**src/rtl/cache_line_xfer_engine.sv**
```systemverilog
// rtl/cache_line_xfer_engine.sv - moves one cache line between the data array and the memory-side streams
module cache_line_xfer_engine #(
  parameter int DATA_W         = 32,
  parameter int INDEX_W        = 10,
  parameter int WORDS_PER_LINE = 4,
  parameter int OFF_W          = 2
) (
  input  logic                     clk_i,
  input  logic                     rst_i,
  input  logic                     req_valid_i,
  output logic                     req_ready_o,
  input  logic                     req_op_i,
  input  logic [INDEX_W-OFF_W-1:0] req_line_i,
  output logic                     done_o,
  output logic [INDEX_W-1:0]       arr_index_o,
  output logic [DATA_W-1:0]        arr_wdata_o,
  output logic                     arr_we_o,
  input  logic [DATA_W-1:0]        arr_rdata_i,
  input  logic                     mem_rvalid_i,
  output logic                     mem_rready_o,
  input  logic [DATA_W-1:0]        mem_rdata_i,
  output logic                     mem_wvalid_o,
  input  logic                     mem_wready_i,
  output logic [DATA_W-1:0]        mem_wdata_o
);

  localparam int LINE_W = INDEX_W - OFF_W;
  localparam logic [OFF_W-1:0] LAST_CNT = OFF_W'(WORDS_PER_LINE - 1);

  typedef enum logic [1:0] {S_IDLE, S_FILL, S_WB, S_DONE} state_e;

  state_e            state_q, state_d;
  logic [LINE_W-1:0] line_q, line_d;
  logic [OFF_W-1:0]  cnt_q, cnt_d;

  always_ff @(posedge clk_i or posedge rst_i) begin
    if (rst_i) begin
      state_q <= S_IDLE;
      line_q  <= '0;
      cnt_q   <= '0;
    end else begin
      state_q <= state_d;
      line_q  <= line_d;
      cnt_q   <= cnt_d;
    end
  end

  // cnt is exactly OFF_W bits wide, so the increment on the last word wraps it to 0
  always_comb begin
    state_d = state_q;
    line_d  = line_q;
    cnt_d   = cnt_q;
    unique case (state_q)
      S_IDLE: begin
        if (req_valid_i) begin
          line_d  = req_line_i;
          cnt_d   = '0;
          state_d = req_op_i ? S_WB : S_FILL;
        end
      end
      S_FILL: begin
        if (mem_rvalid_i) begin
          cnt_d = cnt_q + OFF_W'(1);
          if (cnt_q == LAST_CNT) state_d = S_DONE;
        end
      end
      S_WB: begin
        if (mem_wready_i) begin
          cnt_d = cnt_q + OFF_W'(1);
          if (cnt_q == LAST_CNT) state_d = S_DONE;
        end
      end
      S_DONE: state_d = S_IDLE;
      default: state_d = S_IDLE;
    endcase
  end

  always_comb begin
    req_ready_o  = 1'b0;
    done_o       = 1'b0;
    arr_we_o     = 1'b0;
    mem_rready_o = 1'b0;
    mem_wvalid_o = 1'b0;
    arr_index_o  = {line_q, cnt_q};
    arr_wdata_o  = mem_rdata_i;
    mem_wdata_o  = arr_rdata_i;
    unique case (state_q)
      S_IDLE: req_ready_o = 1'b1;
      S_FILL: begin
        mem_rready_o = 1'b1;
        arr_we_o     = mem_rvalid_i;
      end
      S_WB:   mem_wvalid_o = 1'b1;
      S_DONE: done_o = 1'b1;
      default: ;
    endcase
  end

endmodule

```
**config.mk**
```make
export PLATFORM = ihp-sg13g2
export DESIGN_NAME = cache_line_xfer_engine
export DESIGN_NICKNAME = d
export VERILOG_FILES = /design/src/rtl/cache_line_xfer_engine.sv
export SDC_FILE = /design/constraint.sdc
export NUM_CORES = 1
export LEC_CHECK = 0
export ABC_AREA = 0
export BUFFER_PORTS_ARGS = -buffer_cell sg13g2_buf_2
export CORE_MARGIN = 17
export CORE_UTILIZATION = 27
export CTS_CLUSTER_DIAMETER = 80
export DETAILED_ROUTE_END_ITERATION = 7
export PLACE_DENSITY = 0.78
export SKIP_LAST_GASP = 1
export SYNTH_ARGS = -nofsm -noshare
export SYNTH_HDL_FRONTEND = slang
export SYNTH_SLANG_ARGS = --single-unit
```
**constraint.sdc**
```tcl
create_clock -name clk_i -period 0.8 [get_ports clk_i]
set_clock_uncertainty 0.1 [all_clocks]
set_input_delay 0.08 -clock clk_i [delete_from_list [all_inputs] [get_ports clk_i]]
set_output_delay 0.08 -clock clk_i [all_outputs]
set_load 0.05 [all_outputs]
```
Yosys cells after proc, flatten, opt, wreduce, memory -nomap -nowiden
Cells that the tools add are included.
{ "word_totals": {"inputBits": 78, "regBits": 12, "elab_cells": 31, "output_inout_bits": 79} }
{ "classes": {"n_addsub": 1, "mux": 15, "n_reduce_logical": 5, "eq_ne": 7} }
{ "op_table": {"columns": ["cell", "n"], "rows": [
  ["$mux 2", 8],
  ["$pmux 2 s4", 1],
  ["$eq 2x2->1 const B", 3],
  ["$ne 2x2->1 const B", 3],
  ["$pmux 2 s3", 1],
  ["$mux 1", 5],
  ["$reduce_and 4->1", 1],
  ["$reduce_and 3->1", 1],
  ["$reduce_bool 3->1", 1],
  ["$add 2x1->2 const B", 1],
  ["$eq 2x1->1 const B", 1],
  ["$logic_not 2->1", 1],
  ["$reduce_and 2->1", 1]
]} }

Depth between registers and ports, before layout
Gate-level depths: netlist of run 1.
{ "logic_depth": {"depth_word": 4, "ltp_mapped": 5} }

Worst setup path before layout of run 1
No wires, ideal clock.
{ "synth_timing": {"path_type": "reg-to-reg", "start": "register state_q[1]", "end": "register line_q[0]", "path_buffers": 1, "synth_period_minus_slack_ns": 1.082, "path_slack_ns": -0.282, "arrival_time_ns": 0.861, "setup_time_ns": 0.121, "required_time_ns": 0.579, "path_stages_with_launch": 5, "cell_sequence": "dfrbpq_1 -> buf_16 -> nor2_2 -> nand2_2 -> mux2_1"} }
{ "synth_via": {"elab_chain_len": 2} }
{ "synth_rtl": {"columns": ["element", "line_no", "rtl"], "rows": [
  ["start: declaration", "32", "state_e state_q, state_d;"],
  ["start signal: assignment", "42", "state_q <= state_d;"],
  ["$logic_not 2->1", "53", "unique case (state_q)"],
  ["$reduce_and 2->1 (no line)", null, null],
  ["end signal: assignment", "43", "line_q <= line_d;"],
  ["end: declaration", "33", "logic [LINE_W-1:0] line_q, line_d;"]
]} }
Every way passes these cells.
A chain may end at the register's enable or synchronous reset.

Worst setup path in the final report of run 1
{ "layout_timing": {"start": "register state_q[1]", "end": "output mem_wvalid_o"} }
{ "layout_via": {"elab_chain_len": 2} }
{ "layout_rtl": {"columns": ["element", "line_no", "rtl"], "rows": [
  ["$eq 2x2->1", "87", "unique case (state_q)"],
  ["$mux 1", "87", null],
  ["end: declaration", "22", "output logic mem_wvalid_o,"]
]} }
Every way passes these cells.

==> results.md, run 1 <==
* Clock Root Buffer: buf_4
* Worst slew pin tran at 0.145 ns
* Inst Count DP at 85
* Relative slew slack at 94.2%
* Vias in the first global route at 678
* Die Wd at 109 microns
* Pin count of the biggest net entering global routing at 9
* Cell area after synthesis at 1510 sq um
* Syn_area_per_cell at 13.1 sq um
* Max Root-Sink Buffers at 2
* Drt drc at 0
* Crit path required time at 0.62 ns
* DRT iter0 DRCs at 36
* Failing checks: setup timing
* Post-synthesis cell count at 115
* Metal2 WL at 1550 microns
* GPL Wtd Cong at 0.496
* CP max stage cell: dfrbpq_2
* Pleak at 246 nW
* Final setup margin at -0.0936 ns
* H-tree depth at 1
* Max-fanout violation count at 0
* Commonest non-fill, non-tap cells in the layout: buf_2, buf_1, dfrbpq_1, mux2_1, buf_8
* Largest stage delay on the critical path at 0.23 ns
* Total gr overflow at 0
* Max Cap Viol at 0
* PortBufs at 28
* Vias/cell at 6.52
* Post-synthesis sequential area ratio at 38.9%
* Die Y at 109 microns
* Startpoint types: register
* Routed WL at 3190 microns
* Crit. End Element: output port
* Syn_nets at 193
* DP Worst Slack at -0.0638 ns
* Cell family with most CP delay: flip-flops
* # diodes at 0
* Total die area at 11800 sq um
* Drt first pass iters at 4
* Cell Count, Final, Fillers Out at 102
* Fillers at 353
* PwrDens at 2000 nW/um^2
* Metal4 wire len at 394 microns
* Endpoints failing setup at 17
* Final hold vios at 0
* Worst skew pair latency at 0.17 ns
* CTS tree: built
* Worst EP arrival at 0.71 ns
* Status: finished with violations
* Seq cells post-synth at 12
* Most common cell after layout, fill and taps aside: buf_2
* Core area at 5340 sq um
* Crit-path cells: buf_1 > nor2b_2 > buf_8
* Via Count at 665
* Detail Placement HPWL at 2320 microns
* Share of layout cells above drive strength 1 at 46.1%
* Clock transition at path regs at 0.04 ns
* Worst hold slack at 0.00435 ns
* Post-synth cell types at 18
* Critical path class: register to output port
* Fmax at 1.12 GHz
* Pins Over Slew Limit at 0
* I/O pin count at 157
* Nets at 181
* First-pass GRT wire length at 4630 microns
* Routed WL per cell at 31.3 microns
* Synth warn at 1
* DR WL Metal3 at 1240 microns
* RSZ-0062 raised after global routing: true
* Fin crit share at 112%
* Initial Utilization at 28.3%
* Fin crit period at 0.894 ns
* Initial antenna violation count at 0
* Number of buffers created by CTS at 3
* Crit path buffers/inverters at 2
* Tot GR Track Use at 3.51%
* Hold/Removal Path Class: input pin to register
* CP Max Fanout at 6
* FP Rows at 19
* Layout area overhead at 6.60%
* Tap Count at 0
* Total clock sinks at 12
* Antenna-violating nets left at 0
* Largest vdd supply drop at 5.32 mV
[cell families (layout without fill, tap and decap cells)]
kind of cell    Yosys count  count (layout)  synth area share [%]
compound gates            8               8                  5.15
buf+inv                  68              55                  34.8
simple gates             19              19                  11.5
mux                       8               8                  9.60
flops                    12              12                  38.9
[path summary, 6_finish.rpt]
kind | startpoint | to | slack (ns) | cells past startpoint
worst max-delay path | state_q[1] | mem_wvalid_o | -0.09 | 3
worst min-delay path | req_line_i[5] | line_q[5] | 0.004 | 2
worst max register to register | state_q[0] | line_q[4] | -0.08 | 5
worst min register to register | line_q[0] | line_q[0] | 0.22 | 1
max in group asynchronous | rst_i | line_q[7] | 0.32 | 3
min in group asynchronous | rst_i | line_q[1] | 0.11 | 2
[through the flow]
step                      total power, mW  TNS, ns  instance area [sq um]  utilization [%]
after detailed placement             2.70   -0.379                   1340             25.0
after floorplan                      2.65    -2.57                   1520                -
final                                3.23    -1.10                   1610             30.2
after CTS                            3.18   -0.419                   1570             29.4
after global placement               2.66   -0.129                   1340             25.0
after global routing                 3.38    -1.83                   1610             30.2
[per-layer routing]
layer   GRT usage, %  up-vias  share of wire [%]
Metal3          4.15       61                 39
Metal2          8.85      312                 49
Metal1             -      290                  -
Metal5             0        -              0.094
Metal4          1.99        2                 12
[layout make-up]
class | instances | area (sq um) | share of cell area (%)
multi-input cells | 35 | 410 | 25.5
repair buffers | 48 | 539 | 33.4
flip-flops and latches | 12 | 593 | 36.8
inverters | 3 | 18.1 | 1.13
clock buffers | 4 | 50.8 | 3.15
[sequential cells by signal (all words and copies together), names as in the netlist]
signal and cells:
line_q 8, state_q 2, cnt_q 2
[power breakdown]
part / total (mW) / switching [mW] / internal, mW
Sequential: 1.35 / 0.139 / 1.21
Clock: 0.274 / 0.121 / 0.152
Combinational: 1.60 / 0.921 / 0.677
Total: 3.23 / 1.18 / 2.04
[synth_stat cells, drive strengths merged]
cell	instances	area share [%]
a21oi	1	0.60
a22oi	3	2.2
and2	5	3.0
buf	65	34
dfrbpq	12	39
inv	3	1.1
mux2	8	9.6
nand2	2	1.2
nand2b	2	1.2
nand3	1	0.60
nand4	2	1.4
nor2	3	1.7
nor2b	3	1.8
nor3	1	0.60
o21ai	4	2.4
[repair_timing]
action                                  CTS  global route
setup buffers                             5             4
hold buffers                              4             0
hold endpoints to repair                  4             0
endpoints found under the setup margin   16            16
pin swaps                                 4             6
resized for setup                        17             1
Power figures use the tool's default switching activity.
==> run 2, diff against run 1 <==
Settings changed: CELL_PAD_IN_SITES_DETAIL_PLACEMENT set to 0, CELL_PAD_IN_SITES_GLOBAL_PLACEMENT set to 2, CORE_UTILIZATION 27 to 12, PLACE_DENSITY 0.78 to 0.79.
==> run 2 against run 1 <==
  * The flow still finishes with violations (setup timing)
  * Hold slack worse by 0.0014 ns
  * First-iteration DRC count up 14%
  * Routed wire length down 10%
  * Design area up 2.9%
  * Non-clock buffer count up 3
  * Clock power about the same
  * Register-to-register slack about the same
  * Sequential cell count unchanged
  * Highest routed layer is now Metal4
==> results.md, run 2 (synthesis gave the netlist of run 1 again) <==
* Status: finished with violations
* Failing checks: setup timing
* Part of the power in combinational logic at 50.5%
* Number of buffers created by CTS at 3
* Pin count of the biggest net entering global routing at 9
* CTS tree: built
* Clock share of power at 8.3%
* Switching Share at 35.7%
* Min-delay src: req_line_i[3]
* Routed WL per cell at 27.3 microns
* Routed WL at 2870 microns
* Worst skew pair latency at 0.17 ns
* Fmax at 1.13 GHz
* Fin crit share at 110%
* Drt first pass iters at 4
* Startpoint types: register
* Initial antenna violation count at 0
* Final Power at 3.29 mW
* Commonest non-fill, non-tap cells in the layout: buf_2, buf_1, dfrbpq_1, mux2_1, buf_8
* Reg2Reg Depth at 5
* Crit. End Element: output port
* Clock Root Buffer: buf_4
* Total die area at 21400 sq um
* Fin crit period at 0.884 ns
* Top reg by flops: line_q
* Critical path class: register to output port
* Endpoints failing setup at 15
* PortBufs at 28
* FF-to-FF setup slack at -0.07 ns
* Max reg flops at 8
* Vias in the first global route at 639
* Pins Over Slew Limit at 0
* Via Count at 599
* Drt drc at 0
* Seq pwr share at 41.2%
* Detail Placement HPWL at 2190 microns
* Max Root-Sink Buffers at 2
* Relative slew slack at 94.9%
* Layout area overhead at 9.72%
* Pleak at 672 nW
* Initial Utilization at 12.3%
* Total gr overflow at 0
* Worst EP arrival at 0.70 ns
* Launch point of the worst reg-to-reg path: state_q[0]
* Final hold vios at 0
* Most common cell after layout, fill and taps aside: buf_2
* H-tree depth at 1
* Antenna-violating nets left at 0
* Die Wd at 146 microns
* Hold path endpoint: line_q[3]
* FP Rows at 29
* Hold/Removal Path Class: input pin to register
* DP Worst Slack at -0.0401 ns
* Total clock sinks at 12
* DRT iter0 DRCs at 41
* Core area at 12300 sq um
* Largest registers: line_q x8, cnt_q x2, state_q x2
* CP Max Fanout at 3
* Capture point of the worst reg-to-reg path: cnt_q[1]
* Nets at 184
* Max Cap Viol at 0
* Final setup margin at -0.0836 ns
* Hold depth at 2
* # diodes at 0
* Worst slew pin tran at 0.127 ns
* Crit path required time at 0.62 ns
* Vias/cell at 5.70
* Clock transition at path regs at 0.04 ns
* I/O pin count at 157
* First-pass GRT wire length at 4080 microns
* Largest vdd supply drop at 8.06 mV
* Tap Count at 0
* Internal power at 2.11 mW
* PwrDens at 1980 nW/um^2
* Sw Pwr at 1.18 mW
* Share of layout cells above drive strength 1 at 45.7%
* RSZ-0062 raised after global routing: true
* Die Y at 146 microns
* Max-fanout violation count at 0
* GPL Wtd Cong at 0.441
* Tot GR Track Use at 1.64%
run 2: cell count changes in the layout (fill, tap and decap cells not counted), sizes merged:
cell  change
buf       +3
run 2: worst max-delay path by stage:
stage          slack [ns]           end       start
2_1_floorplan       -0.28     line_q[0]  state_q[1]
3_3_place_gp        -0.04      cnt_q[1]  state_q[1]
3_5_place_dp        -0.04      cnt_q[1]  state_q[1]
4_1_cts             -0.09      arr_we_o  state_q[1]
5_1_grt             -0.13  mem_wvalid_o  state_q[1]
6_report            -0.08      arr_we_o  state_q[1]
run 2: layout make-up:
type                    instances  area [sq um]
flip-flops and latches         12           593
fillers                       912         10600
repair buffers                 51           586
clock buffers                   4          50.8
multi-input cells              35           410
inverters                       3          18.1
run 2: power by group through the flow:
stage          clock, mW  combinational (mW)  sequential [mW]
2_1_floorplan          0               0.911             1.74
3_3_place_gp           0                1.37             1.36
3_5_place_dp           0                1.37             1.36
4_1_cts            0.280                1.61             1.35
5_1_grt            0.306                1.76             1.38
6_report           0.273                1.66             1.36
run 2: worst max-delay path, stage by stage (launching register included):
cell and delay [ns]:
dfrbpq_2 0.20, nor2b_2 0.05, buf_1 0.09, and2_2 0.11
buf_8 0.08
run 2: per-layer routing:
metal	up-vias	wire length [microns]	track usage (%)	part of all wire (%)
Metal5	-	0	0	0
Metal4	0	61	0.258	2.1
Metal3	16	1420	2.90	50
Metal2	288	1390	3.51	48
Metal1	295	-	-	-
run 2: metrics by stage:
| stage | TNS (ns) | cells | cell area [sq um] | utilization (%) | hold slack (ns) |
|---|---|---|---|---|---|
| final | -0.847 | 105 | 1660 | 13.5 | 0.00294 |
| after global routing | -1.58 | 105 | 1660 | 13.5 | 0.0000936 |
| after CTS | -0.833 | 101 | 1590 | 13.0 | 0.0000389 |
| after detailed placement | -0.127 | 91 | 1380 | 11.2 | 0.0602 |
| after global placement | -0.0520 | 91 | 1380 | 11.2 | 0.0602 |
| after floorplan | -2.57 | 115 | 1520 | - | 0.0881 |
run 2: repair_timing:
item	CTS	global route
setup buffers	5	2
endpoints found under the hold margin	2	2
hold buffers	2	2
endpoints found under the setup margin	17	18
pin swaps	4	3
resized for setup	18	4
==> run 3, diff against run 2 <==
Settings changed: MAX_ROUTING_LAYER set to Metal4, TNS_END_PERCENT set to 100.
==> run 3 against run 2 <==
  * The run still ends with setup timing unresolved
  * Sequential share of layout area stayed put
  * Routed wire length stayed put
  * Via count is 1.7% lower
  * Largest power group unchanged
==> results.md, run 3 (synthesis gave the netlist of run 1 again) <==
* Status: finished with violations
* Failing checks: setup timing
* Setup crit end: arr_we_o
* Core area at 12300 sq um
* Setup_tns at -0.854 ns
* Vias in the first global route at 647
* Total clock sinks at 12
* Launch point of the worst reg-to-reg path: state_q[0]
* Fin crit period at 0.883 ns
* RSZ-0062 raised after global routing: true
* DRT iter0 DRCs at 35
* Crit. End Element: output port
* Worst hold slack at 0.00273 ns
* Vias/cell at 5.61
* GPL Wtd Cong at 0.542
* Clock share of power at 8.3%
* DR WL Metal3 at 1410 microns
* Most common cell after layout, fill and taps aside: buf_2
* Sw Pwr at 1.18 mW
* Detail Placement HPWL at 2190 microns
* Total die area at 21400 sq um
* Fillers at 912
* Routed WL per cell at 27.3 microns
* Pleak at 672 nW
* Capture point of the worst reg-to-reg path: cnt_q[1]
* DP Worst Slack at -0.0401 ns
* H-tree depth at 1
* Part of the power in combinational logic at 50.5%
* Die Wd at 146 microns
* Routed WL at 2870 microns
* Max reg flops at 8
* Commonest non-fill, non-tap cells in the layout: buf_2, buf_1, dfrbpq_1, mux2_1, buf_8
* Clock Root Buffer: buf_4
* Setup crit start: state_q[1]
* Number of buffers created by CTS at 3
* Worst EP arrival at 0.70 ns
* FF-to-FF setup slack at -0.07 ns
* Switching Share at 35.7%
* Pins Over Slew Limit at 0
* Hold/Removal Path Class: input pin to register
* PortBufs at 28
* Share of layout cells above drive strength 1 at 45.7%
* FP Rows at 29
* Die Y at 146 microns
* Via Count at 589
* Reg2Reg Depth at 5
* Pin count of the biggest net entering global routing at 9
* Tot GR Track Use at 2.29%
* Tap Count at 0
* Antenna-violating nets left at 0
* CTS tree: built
* Critical path class: register to output port
* Internal power at 2.11 mW
* Initial Utilization at 12.3%
* Final hold vios at 0
* Final setup margin at -0.0833 ns
* Worst skew pair latency at 0.17 ns
* Max Cap Viol at 0
* Worst slew pin tran at 0.129 ns
* Crit path required time at 0.62 ns
* Drt drc at 0
* Largest vdd supply drop at 8.06 mV
* Top reg by flops: line_q
* Clock transition at path regs at 0.04 ns
* Metal4 wire len at 61 microns
* CP Max Fanout at 3
* Total gr overflow at 0
* Endpoints failing setup at 15
* Metal2 WL at 1400 microns
* Fmax at 1.13 GHz
* Layout area overhead at 9.72%
* Initial antenna violation count at 0
* Largest registers: line_q x8, cnt_q x2, state_q x2
* I/O pin count at 157
* Startpoint types: register
* Relative slew slack at 94.9%
* # diodes at 0
* Drt first pass iters at 4
* First-pass GRT wire length at 4080 microns
* Max Root-Sink Buffers at 2
* Nets at 184
* Fin crit share at 110%
* Max-fanout violation count at 0
* Seq pwr share at 41.2%
* PwrDens at 1980 nW/um^2
[run 3: cell counts in the layout (fill, tap and decap cells not counted)]
Identical to the previous run, type by type.
[run 3: what timing repair did]
action	in CTS	in global routing
pin swaps	4	3
hold buffers	2	2
setup buffers	5	2
resized for setup	18	4
hold endpoints to repair	2	2
setup endpoints to repair	17	18
[run 3: how the worst min path moves through the flow]
stage | slack (ns) | to | startpoint | cells after the start
floorplan | 0.09 | state_q[0] | req_valid_i | 2
global placement | 0.06 | arr_wdata_o[0] | mem_rdata_i[0] | 0
detailed placement | 0.06 | arr_wdata_o[0] | mem_rdata_i[0] | 0
CTS | 0.00004 | line_q[0] | req_line_i[0] | 2
global route | 0.00009 | line_q[3] | req_line_i[3] | 2
finish | 0.003 | line_q[3] | req_line_i[3] | 2
[run 3: area by class of cell]
class	count	area (sq um)	area share (%)
Clock buffer	4	50.8	3.06
Inverter	3	18.1	1.09
Timing Repair Buffer	51	586	35.3
Multi-Input combinational cell	35	410	24.7
Sequential cell	12	593	35.8
[run 3: worst max-delay path, cell delays in order, from the launching register on]
cell,delay [ns]
dfrbpq_2,0.20
nor2b_2,0.05
buf_1,0.09
and2_2,0.11
buf_8,0.08
[run 3: power by group through the flow]
stage	clock (mW)	combinational, mW	sequential [mW]
final	0.274	1.66	1.35
after global routing	0.306	1.76	1.38
after CTS	0.280	1.61	1.35
after detailed placement	0	1.37	1.36
after global placement	0	1.37	1.36
after floorplan	0	0.911	1.74
[run 3: stage by stage]
stage               util, %  area (sq um)  total power [mW]  std cells
floorplan                 -          1520              2.65        115
global placement       11.2          1380              2.72         91
CTS                    13.0          1590              3.25        101
global route           13.5          1660              3.44        105
finish                 13.5          1660              3.29        105
detailed placement     11.2          1380              2.73         91
[run 3: metal layers]
layer	global-route usage (%)	up-vias	part of all wire, %
Metal1	-	295	-
Metal5	-	-	0
Metal4	0.258	0	2.1
Metal2	3.51	278	49
Metal3	2.90	16	49
